==> src/rtl/systolic_feed_ctrl_pkg.sv <==
// Shared FSM encoding and counter sizing for the systolic array feed controller.
package systolic_feed_ctrl_pkg;

  typedef enum logic [1:0] {
    IDLE = 2'd0,
    LOAD = 2'd1,
    FEED = 2'd2,
    FIN  = 2'd3
  } fsm_state_t;

  // The feed counter must hold ROWS+LEN-2 without wrapping, so it gets one bit
  // more than the wider of the row index and the FIFO pointer.
  function automatic int cnt_width(input int rows_log2, input int depth_log2);
    return ((rows_log2 > depth_log2) ? rows_log2 : depth_log2) + 1;
  endfunction

endpackage

==> src/rtl/systolic_feed_ctrl_feed_skew_window.sv <==
// Skewed diagonal pop window: row i is popped while i <= t < i+len, unless held.
module feed_skew_window
  import systolic_feed_ctrl_pkg::*;
#(
  parameter int ROWS       = 32,
  parameter int DEPTH_LOG2 = 5,
  parameter int CW         = 6
) (
  input  logic                  en,
  input  logic                  hold,
  input  logic [CW-1:0]         t,
  input  logic [DEPTH_LOG2-1:0] len,
  output logic [ROWS-1:0]       pope
);

  logic [CW-1:0] len_w;
  assign len_w = CW'(len);

  for (genvar i = 0; i < ROWS; i++) begin : g_row
    logic lo_ok, hi_ok;
    assign lo_ok   = (t >= CW'(i));
    assign hi_ok   = (t < (CW'(i) + len_w));
    assign pope[i] = en & ~hold & lo_ok & hi_ok;
  end

endmodule

==> src/rtl/systolic_feed_ctrl.sv <==
// Row-FIFO feed controller for a systolic PE array: load a tile, then pop it out
// on a skewed diagonal. Optional underflow check: define FEED_UNDERFLOW_CHK_EN.
module systolic_feed_ctrl
  import systolic_feed_ctrl_pkg::*;
#(
  parameter int ROWS       = 32,
  parameter int ROWS_LOG2  = 5,
  parameter int DEPTH_LOG2 = 5
) (
  input  logic                  CLK,
  input  logic                  RST,
  input  logic                  START,
  input  logic [DEPTH_LOG2-1:0] LEN,
  input  logic                  IN_VALID,
  output logic                  IN_READY,
  input  logic                  HOLD,
  input  logic [ROWS-1:0]       FIFO_EMPTY,
  output logic [ROWS-1:0]       PUSHE,
  output logic [ROWS-1:0]       POPE,
  output logic                  BUSY,
  output logic                  DONE,
  output logic                  ERR
);

  localparam int CW = cnt_width(ROWS_LOG2, DEPTH_LOG2);

  fsm_state_t            state;
  logic [DEPTH_LOG2-1:0] len_q;
  logic [DEPTH_LOG2-1:0] load_cnt;
  logic [DEPTH_LOG2-1:0] load_nxt;
  logic [CW-1:0]         t;
  logic [CW-1:0]         feed_last;
  logic                  start_ok;
  logic                  in_load;
  logic                  in_feed;

  // A tile may only start onto fully drained FIFOs.
  assign start_ok  = (state == IDLE) & START & (LEN != '0) & (&FIFO_EMPTY);
  assign in_load   = (state == LOAD);
  assign in_feed   = (state == FEED);
  assign load_nxt  = load_cnt + 1'b1;
  assign feed_last = CW'(ROWS) + CW'(len_q) - CW'(2);

  always_ff @(posedge CLK) begin
    if (RST) begin
      state    <= IDLE;
      len_q    <= '0;
      load_cnt <= '0;
      t        <= '0;
    end else begin
      case (state)
        IDLE: begin
          if (start_ok) begin
            len_q    <= LEN;
            load_cnt <= '0;
            t        <= '0;
            state    <= LOAD;
          end
        end
        LOAD: begin
          if (IN_VALID) begin
            load_cnt <= load_nxt;
            if (load_nxt == len_q) state <= FEED;
          end
        end
        FEED: begin
          if (!HOLD) begin
            if (t == feed_last) state <= FIN;
            else                t     <= t + 1'b1;
          end
        end
        FIN: state <= IDLE;
        default: state <= IDLE;
      endcase
    end
  end

  assign IN_READY = in_load;
  assign PUSHE    = {ROWS{in_load & IN_VALID}};
  assign BUSY     = (state != IDLE);
  assign DONE     = (state == FIN);

  feed_skew_window #(
    .ROWS       (ROWS),
    .DEPTH_LOG2 (DEPTH_LOG2),
    .CW         (CW)
  ) u_skew (
    .en   (in_feed),
    .hold (HOLD),
    .t    (t),
    .len  (len_q),
    .pope (POPE)
  );

`ifdef FEED_UNDERFLOW_CHK_EN
  logic err_q;

  // Sticky until the next tile is accepted, so software can read it after DONE.
  always_ff @(posedge CLK) begin
    if (RST)                      err_q <= 1'b0;
    else if (start_ok)            err_q <= 1'b0;
    else if (|(POPE & FIFO_EMPTY)) err_q <= 1'b1;
  end

  assign ERR = err_q;
`else
  assign ERR = 1'b0;
`endif

endmodule
==> config.mk <==
export PLATFORM = asap7
export DESIGN_NAME = systolic_feed_ctrl
export DESIGN_NICKNAME = d
export VERILOG_FILES = /design/src/rtl/systolic_feed_ctrl_pkg.sv /design/src/rtl/systolic_feed_ctrl_feed_skew_window.sv /design/src/rtl/systolic_feed_ctrl.sv
export SDC_FILE = /design/constraint.sdc
export NUM_CORES = 1
export LEC_CHECK = 0
export BUFFER_PORTS_ARGS = -buffer_cell BUFx3_ASAP7_75t_R
export CAP_MARGIN = 0
export CORE_AREA = 1 1 11.7 11.9
export CORNER = TC
export DETAILED_ROUTE_END_ITERATION = 10
export DIE_AREA = 0 0 12.7 12.9
export HOLD_SLACK_MARGIN = 2.0
export PLACE_DENSITY = 0.79
export SLEW_MARGIN = 40
export SYNTH_ARGS = -nofsm -noshare
export SYNTH_HDL_FRONTEND = slang
export SYNTH_SLANG_ARGS = --single-unit
==> constraint.sdc <==
# times in ps, capacitances in fF
create_clock -name CLK -period 440 [get_ports CLK]
set_clock_uncertainty 20 [all_clocks]
set_input_delay 88 -clock CLK [delete_from_list [all_inputs] [get_ports CLK]]
set_output_delay 88 -clock CLK [all_outputs]
set_load 1 [all_outputs]
==> results of run 1 <==
## area by class of cell
type | count | area share (%)
well taps | 80 | 3.00
inverters | 29 | 1.80
repair buffers | 193 | 23.3
clock buffers | 4 | 0.544
flip-flops and latches | 18 | 6.81
multi-input cells | 462 | 64.5
tie cells | 1 | 0.0563
## metrics by stage
stage               setup TNS (ps)  setup WS (ps)  cells
finish                       -1239          -56.0    787
global route                 -1425          -58.8    787
CTS                          -1091          -50.1    778
detailed placement           -2.50          -2.50    750
global placement                 0           2.67    750
floorplan                        0           22.7    596
## power by group through the flow
stage / Clock (uW) / Combinational, uW / Sequential, uW
CTS: 32.4 / 28.4 / 49.6
detailed placement: 0 / 28.3 / 51.7
finish: 32.5 / 28.1 / 49.6
global placement: 0 / 28.0 / 51.6
floorplan: 0 / 16.2 / 51.3
global route: 34.0 / 29.4 / 49.6
## state kept, by name, indices dropped and copies added (netlist names)
| signal | cells |
|---|---|
| len_q | 5 |
| load_cnt | 5 |
| t | 6 |
| state | 2 |
## per-layer routing
metal | wire length [microns] | global-route usage [%] | vias up
M1 | - | - | 2362
M2 | 541 | 25.7 | 3284
M3 | 899 | 27.6 | 581
M4 | 227 | 3.10 | 97
M5 | 80 | 3.46 | 0
M6 | 0 | 0 | 0
M7 | 0 | 0 | -
## repair_timing
| action | in CTS | in global routing |
|---|---|---|
| pin swaps | 46 | 21 |
| gates cloned | 4 | 0 |
| setup buffers | 20 | 12 |
| gates resized for setup | 32 | 9 |
| endpoints found under the setup margin | 32 | 32 |
## path summary, 6_finish.rpt
path | slack (ps) | cells after the start | start | endpoint
min reg2reg | 58 | 2 | load_cnt[3] | load_cnt[3]
max reg2reg | 19 | 12 | len_q[1] | t[2]
max | -56 | 9 | len_q[2] | POPE[14]
min | 31 | 2 | RST | t[4]
## cell usage in the layout, fill, tap and decap left out, types with 3 or more instances in the layout
cell      instances
OR3x1            34
MAJx2            22
AND2x2           29
OA21x2           42
AND4x1           15
NAND2x2           4
DFFHQNx2          3
OR4x1             5
NAND3x1           3
XOR2x2            3
OR2x2            20
NOR2x1           23
AO32x1           12
BUFx6f           17
INVx2             3
INVx1            24
AOI22x1           5
AND2x4            4
AOI221x1          3
BUFx4             4
DFFHQNx1         15
OAI21x1           7
AO21x1           54
BUFx3           174
AO221x1           6
XNOR2x2          23
AND3x1           30
AO22x1            3
AOI21x1          14
NAND2x1          27
OA211x2          49
## logic make-up (layout without fill, tap and decap cells)
family / Yosys count / count (layout) / share of synthesized area [%]
compound gates: 211 / 211 / 37.9
xor+xnor: 27 / 27 / 6.92
flops: 18 / 18 / 8.36
buf+inv: 115 / 226 / 12.8
fa+ha+maj: 22 / 22 / 4.60
other cells: 1 / 1 / 0.0697
simple gates: 202 / 202 / 29.3
## cell usage after synthesis (all sizes together)
master  count
INV        29
OA21       42
OR2        20
XOR2        3
AOI22       5
AO31        2
OAI21       7
MAJ        22
OR3        35
AND4       16
NAND2      31
BUF        86
AO22        5
AOI211      1
DFFHQN     18
AND2       33
AO32       12
NOR2       25
AOI21      14
TIELO       1
NAND3       3
AO33        1
OA211      49
AO21       56
XNOR2      24
OA222       2
OA22        2
OAI22       2
AND3       31
AOI221      3
AO211       1
OA221       1
OR5         1
AO221       6
AND5        1
OR4         6
==> metrics.yaml, run 1 <==
run_status:
  outcome: "complete, but fails checks"
  violations: "setup timing"
worst_setup_path:
  cp_top_family: "compound AO/OA/AOI/OAI gates"
  crit_slowest_cell: "DFFHQNx2"
  cp_cell_sequence: "BUFx6f, BUFx4, NAND2x2, AND3x1, OA211x2, AO221x1, AO32x1, OA211x2, BUFx3"
  path_buf_inv: 3
  startpoint_type: "flip-flop"
  crit_top_cell: "OA211x2"
  critPathKind: "flip-flop to output port"
  critical_path.max_stage_delay_ps: 70
  crit_fanout: 10
  critPathRequiredTime_ps: 332
  cp.arrival_ps: 388
  end_kind: "output port"
pwr:
  p_per_area_nw_per_um2: 1420
  power_frac_clock_pct: 29.5
  p_int_uw: 82.9
  leakage_uw: 0.107
  comb_power_share_pct: 25.5
  total_power_uw: 110
  p_sw_uw: 27.2
  peakVddDrop_v: 0.000975
  p_seq_share_pct: 45.0
  swShare_pct: 24.7
yosys:
  ys_seq_area_share_pct: 8.36
  ys_types: 43
  syn_area_sq_um: 62.8
  ys_top_cells_by_area: "OA211x2, BUFx2, DFFHQNx1, AO21x1, OA21x2"
  ys_ff_latch: 18
  synth_top_cell_by_area: "OA211x2"
  syn_avg_cell_area_sq_um: 0.105
  syn_nets: 638
  yosys_warnings: 1
  netlist_instances: 596
  synth_top_area_share_pct: 9.11
routing:
  dr_total_vias: 6324
  wire_per_inst_microns: 2.22
  firstDrtPassIters: 5
  routed_wl_microns: 1750
  drc_errors: 0
  viasPerCell: 8.04
  ant_nets: 0
  initialDrtViolationCount: 176
grt:
  track_usage_pct: 12.4
  overflow: 0
  grt_pass1_vias: 5676
  grt_pass1_wl_microns: 2730
  grt_max_degree: 43
timing:
  hold_violations: 0
  timing.final.ws_setup_ps: -56.0
  slew_headroom_pct: 72.6
  slew_violations: 0
  tightest_slew_ps: 87.6
  min_period_ps: 496
  rsz0062_at_grt: "yes"
  setup_viol: 32
  fmax_ghz: 2.02
  period_share_pct: 113
  hold_ws_ps: 30.9
floorplan:
  die_area_sq_um: 164
  initial_core_util_pct: 54.6
  die_h_microns: 12.9
  core_sq_um: 115
  row_count: 40
  io_pins: 110
  die-width_microns: 12.7
clocking:
  clk_latency_ps: 52
  cts_buffer_depth: 2
  clk_pin_slew_ps: 21
  cts_root_buffer: "BUFx4"
  htreeDepth: 1
  cts_sinks: 18
  cts_buffers: 3
  postCtsHoldBufs: 0
  tritoncts: "built"
final_layout:
  multi_input_area_sq_um: 50.1
  insertedDiodeCount: 0
  utilization_pct: 67.6
  fillCellCount: 570
  fin_nets: 750
  regArea_sq_um: 5.29
  design_area_sq_um: 77.7
  drive_gt1_share_pct: 59.4
  area_delta_synth_final_pct: 23.8
worst_hold_path:
  hold_path_class: "input port to flip-flop"
flow_run:
  max-cap-violations: 0
placement:
  postPlaceCellArea_sq_um: 73.0
  dp_hpwl_microns: 1280
  io_buffers: 108
  place_congestion: 0.610
No activity file was read; power rests on OpenSTA's default activity.
==> inputs of run 2 (changes only) <==
Settings changed: RECOVER_POWER set to 100.
==> metrics.yaml, run 2 (same netlist as run 1, synthesis figures left out) <==
run_status:
  outcome: "complete, but fails checks"
  violations: "setup timing"
timing:
  hold_violations: 0
  slew_violations: 0
  hold_ws_ps: 30.8
  rsz0062_at_grt: "yes"
  fmax_ghz: 2.02
  tightest_slew_ps: 88.6
  period_share_pct: 112
  min_period_ps: 494
  timing.final.ws_setup_ps: -54.4
  setup_viol: 32
  slew_headroom_pct: 72.3
routing:
  wire_per_inst_microns: 2.23
  firstDrtPassIters: 4
  dr_wl_m4_microns: 236
  viasPerCell: 8.00
  top_layer: "M5"
  initialDrtViolationCount: 182
  drc_errors: 0
  dr_total_vias: 6297
  wl_m2_microns: 530
  routed_wl_microns: 1750
  ant_nets: 0
  dr_wl_m3_microns: 906
pwr:
  swShare_pct: 24.8
  p_per_area_nw_per_um2: 1410
  p_sw_uw: 27.0
  leakage_uw: 0.105
  p_int_uw: 81.7
  comb_power_share_pct: 24.7
  peakVddDrop_v: 0.000967
  p_seq_share_pct: 45.6
  power_frac_clock_pct: 29.8
worst_setup_path:
  end_kind: "output port"
  crit_fanout: 10
  critPathKind: "flip-flop to output port"
  cp.arrival_ps: 386
  critPathRequiredTime_ps: 332
  startpoint_type: "flip-flop"
grt:
  grt_pass1_vias: 5676
  grt_pass1_wl_microns: 2730
  track_usage_pct: 12.4
  grt_max_degree: 43
  overflow: 0
final_layout:
  utilization_pct: 67.2
  top_register: "t"
  fin_nets: 750
  area_delta_synth_final_pct: 23.1
  largest_reg_flops: 6
  final_common_cell: "BUFx3"
  fillCellCount: 585
  multi_input_area_sq_um: 50.1
  insertedDiodeCount: 0
  drive_gt1_share_pct: 59.3
  reg_top3: "t x6, len_q x5, load_cnt x5"
  regArea_sq_um: 5.29
  final_cell_mix: "BUFx3, AO21x1, OA211x2"
floorplan:
  row_count: 40
  io_pins: 110
  initial_core_util_pct: 54.6
  core_sq_um: 115
  die-width_microns: 12.7
  die_h_microns: 12.9
  die_area_sq_um: 164
clocking:
  clk_latency_ps: 52
  cts_buffers: 3
  cts_buffer_depth: 2
  clk_pin_slew_ps: 21
  cts_root_buffer: "BUFx4"
  htreeDepth: 1
  tritoncts: "built"
  cts_sinks: 18
placement:
  dp_hpwl_microns: 1280
  place_congestion: 0.610
  io_buffers: 108
  post-place-ws_ps: -2.50
worst_hold_path:
  hold_path_class: "input port to flip-flop"
flow_run:
  max-cap-violations: 0
[run 2: worst paths after layout]
path,from,to,slack [ps],cells past startpoint
setup / recovery,len_q[2],POPE[14],-54,9
hold / removal,RST,t[4],31,2
setup reg to reg,len_q[1],t[2],0.5,12
hold reg to reg,load_cnt[3],load_cnt[3],58,2
[run 2: cell type report]
type / count / area share [%]
inverters: 29 / 1.81
well taps: 80 / 3.02
tie cells: 1 / 0.0566
multi-input cells: 462 / 64.9
repair buffers: 193 / 22.8
clock buffers: 4 / 0.547
flip-flops and latches: 18 / 6.85
[run 2: through the flow]
step                area (sq um)  cells  power [uW]  TNS [ps]
global route                77.2    787         112     -1531
finish                      77.2    787         109     -1255
floorplan                   62.8    596        67.5         0
CTS                         76.9    778         110     -1091
global placement            73.0    750        79.6         0
detailed placement          73.0    750        80.0     -2.50
[run 2: critical path: stages, from the launching register on]
cell      delay (ps)
DFFHQNx2          70
BUFx6f            29
BUFx4             37
NAND2x2           16
AND3x1            20
OA211x2           35
AO221x1           39
AO32x1            34
OA211x2           32
BUFx3             19
[run 2: metal layers]
metal / global-route usage (%) / up-vias
M5: 3.46 / 0
M7: 0 / -
M2: 25.7 / 3237
M4: 3.10 / 102
M3: 27.6 / 596
M6: 0 / 0
M1: - / 2362
[run 2: power by group through the flow]
stage | logic (uW) | clock network [uW] | registers (uW)
6_report | 26.8 | 32.4 | 49.6
5_1_grt | 28.1 | 34.0 | 49.6
4_1_cts | 28.4 | 32.4 | 49.6
3_5_place_dp | 28.3 | 0 | 51.7
2_1_floorplan | 16.2 | 0 | 51.3
3_3_place_gp | 28.0 | 0 | 51.6
[run 2: repair_timing]
action	CTS	global route
hold buffers	0	0
setup endpoints to repair	32	32
pin swaps	46	21
gates cloned	4	0
setup buffers	20	12
gates resized for setup	32	9
endpoints found under the hold margin	0	0
==> inputs of run 3 (changes only) <==
Settings changed: CELL_PAD_IN_SITES_DETAIL_PLACEMENT set to 1, CELL_PAD_IN_SITES_GLOBAL_PLACEMENT set to 2, CORE_AREA 1 1 11.7 11.9 to 1 1 14.7 14.9, DIE_AREA 0 0 12.7 12.9 to 0 0 15.7 15.9, PLACE_DENSITY 0.79 to 0.8.
==> metrics.yaml, run 3 (same netlist as run 1, synthesis figures left out) <==
worst_hold_path:
  hold_path_class: "input port to flip-flop"
  min-delay-start: "RST"
  hold_depth: 2
  min_to: "t[4]"
pwr:
  p_int_uw: 82.5
  leakage_uw: 0.101
  total_power_uw: 110
  peakVddDrop_v: 0.000931
  p_sw_uw: 27.7
  swShare_pct: 25.1
  power_frac_clock_pct: 29.7
  p_per_area_nw_per_um2: 1450
  comb_power_share_pct: 25.4
  p_seq_share_pct: 44.9
clocking:
  cts_sinks: 18
  clk_pin_slew_ps: 23
  cts_buffers: 3
  cts_buffer_depth: 2
  htreeDepth: 1
  cts_root_buffer: "BUFx4"
  clk_latency_ps: 52
  tritoncts: "built"
routing:
  firstDrtPassIters: 4
  dr_total_vias: 6130
  wire_per_inst_microns: 2.49
  drc_errors: 0
  viasPerCell: 7.75
  initialDrtViolationCount: 124
  routed_wl_microns: 1970
  ant_nets: 0
final_layout:
  insertedDiodeCount: 0
  final_cell_mix: "BUFx3, AO21x1, OA211x2"
  drive_gt1_share_pct: 58.2
  top_register: "t"
  final_cells: 791
  fin_nets: 732
  area_delta_synth_final_pct: 21.4
  largest_reg_flops: 6
  final_common_cell: "BUFx3"
  reg_top3: "t x6, len_q x5, load_cnt x5"
  design_area_sq_um: 76.2
worst_setup_path:
  cp_cell_sequence: "BUFx6f, OR2x2, AO33x2, AO21x1, OR3x1, OA211x2, OR3x1, BUFx3"
  crit_top_cell: "OR3x1"
  crit_slowest_cell: "DFFHQNx1"
  regToRegSetupSlack_ps: 21
  r2r-start: "len_q[2]"
  r2r-end: "t[2]"
  startpoint_type: "flip-flop"
  critPathRequiredTime_ps: 332
  path_buf_inv: 2
  r2r_cells: 11
  end_kind: "output port"
  cp.arrival_ps: 389
  crit_fanout: 24
  critical_path.max_stage_delay_ps: 69
  critPathKind: "flip-flop to output port"
  cp_top_family: "compound AO/OA/AOI/OAI gates"
placement:
  dp.cells: 776
  dp_hpwl_microns: 1560
  place_congestion: 0.584
  io_buffers: 108
  postPlaceCellArea_sq_um: 74.0
flow_run:
  max-cap-violations: 0
timing:
  rsz0062_at_grt: "yes"
  timing.final.ws_setup_ps: -57.0
  slew_headroom_pct: 73.1
  min_period_ps: 497
  hold_violations: 0
  fmax_ghz: 2.01
  tightest_slew_ps: 86.2
  period_share_pct: 113
  slew_violations: 0
  setup_viol: 32
floorplan:
  core_sq_um: 188
  die-width_microns: 15.7
  row_count: 51
  io_pins: 110
  initial_core_util_pct: 33.4
  die_area_sq_um: 250
  die_h_microns: 15.9
grt:
  track_usage_pct: 9.25
  grt_pass1_wl_microns: 3000
  grt_pass1_vias: 5853
  overflow: 0
  grt_max_degree: 40
run_status:
  outcome: "complete, but fails checks"
  violations: "setup timing"
run 3: cell types whose count changed in the layout (fill, tap and decap cells not counted), moves of 3 or more:
cell,before,now
AND2x2,29,32
AND2x4,4,1
BUFx2,21,8
BUFx3,155,152
run 3: worst reg2reg max path, stage delays in order (launching register included):
cell and delay, ps:
DFFHQNx2 75, BUFx6f 34, BUFx2 34, NAND2x2 13, BUFx2 25, XNOR2x2 35
OA211x2 40, AO32x1 42, BUFx2 32, AO21x1 25, AND2x2 19, OA21x2 23
run 3: worst max path at each step:
| stage | startpoint | to | slack [ps] | depth (start not counted) |
|---|---|---|---|---|
| after floorplan | t[0] | POPE[24] | 23 | 7 |
| after global placement | len_q[2] | POPE[2] | -0.4 | 9 |
| after detailed placement | len_q[2] | POPE[2] | -7 | 9 |
| after CTS | len_q[2] | POPE[14] | -53 | 8 |
| after global routing | len_q[2] | POPE[14] | -64 | 8 |
| final | t[2] | POPE[10] | -57 | 8 |
run 3: routing by layer:
| layer | wire length, microns | GRT usage [%] | vias up |
|---|---|---|---|
| M5 | 56 | 1.70 | 0 |
| M4 | 146 | 1.65 | 63 |
| M7 | 0 | 0 | - |
| M3 | 1020 | 20.7 | 367 |
| M6 | 0 | 0 | 0 |
| M2 | 738 | 20.1 | 3373 |
| M1 | - | - | 2327 |
run 3: stage by stage:
step | setup slack (ps) | hold WS, ps | setup TNS [ps] | utilization (%)
global route | -64.4 | 30.2 | -1572 | 40.5
floorplan | 22.7 | 54.0 | 0 | -
detailed placement | -7.15 | 59.3 | -28.9 | 39.3
finish | -57.0 | 29.6 | -1347 | 40.5
global placement | -0.376 | 57.4 | -0.376 | 39.3
CTS | -52.6 | 29.3 | -1251 | 40.5
run 3: power groups by stage:
stage               Sequential, uW  Combinational (uW)  Clock [uW]
floorplan                     51.3                16.2           0
global placement              51.6                28.1           0
detailed placement            51.7                28.7           0
CTS                           49.6                28.7        32.7
global route                  49.6                29.3        34.0
finish                        49.6                28.0        32.8
run 3: final cells by class:
cell class                 instances  area, sq um
fill                            1290          112
sequential                        18         5.29
multi-input combinational        462         49.9
timing repair buffer             175         16.2
tap                              102         2.97
clock buffer                       4        0.423
inverter                          29         1.36
tie                                1       0.0437
run 3: timing repair:
item | 4_1_cts | 5_1_grt
hold buffers | 0 | 0
setup endpoints to repair | 32 | 48
resized for setup | 26 | 3
pin swaps | 21 | 8
setup buffers | 9 | 1
cloned | 1 | 0
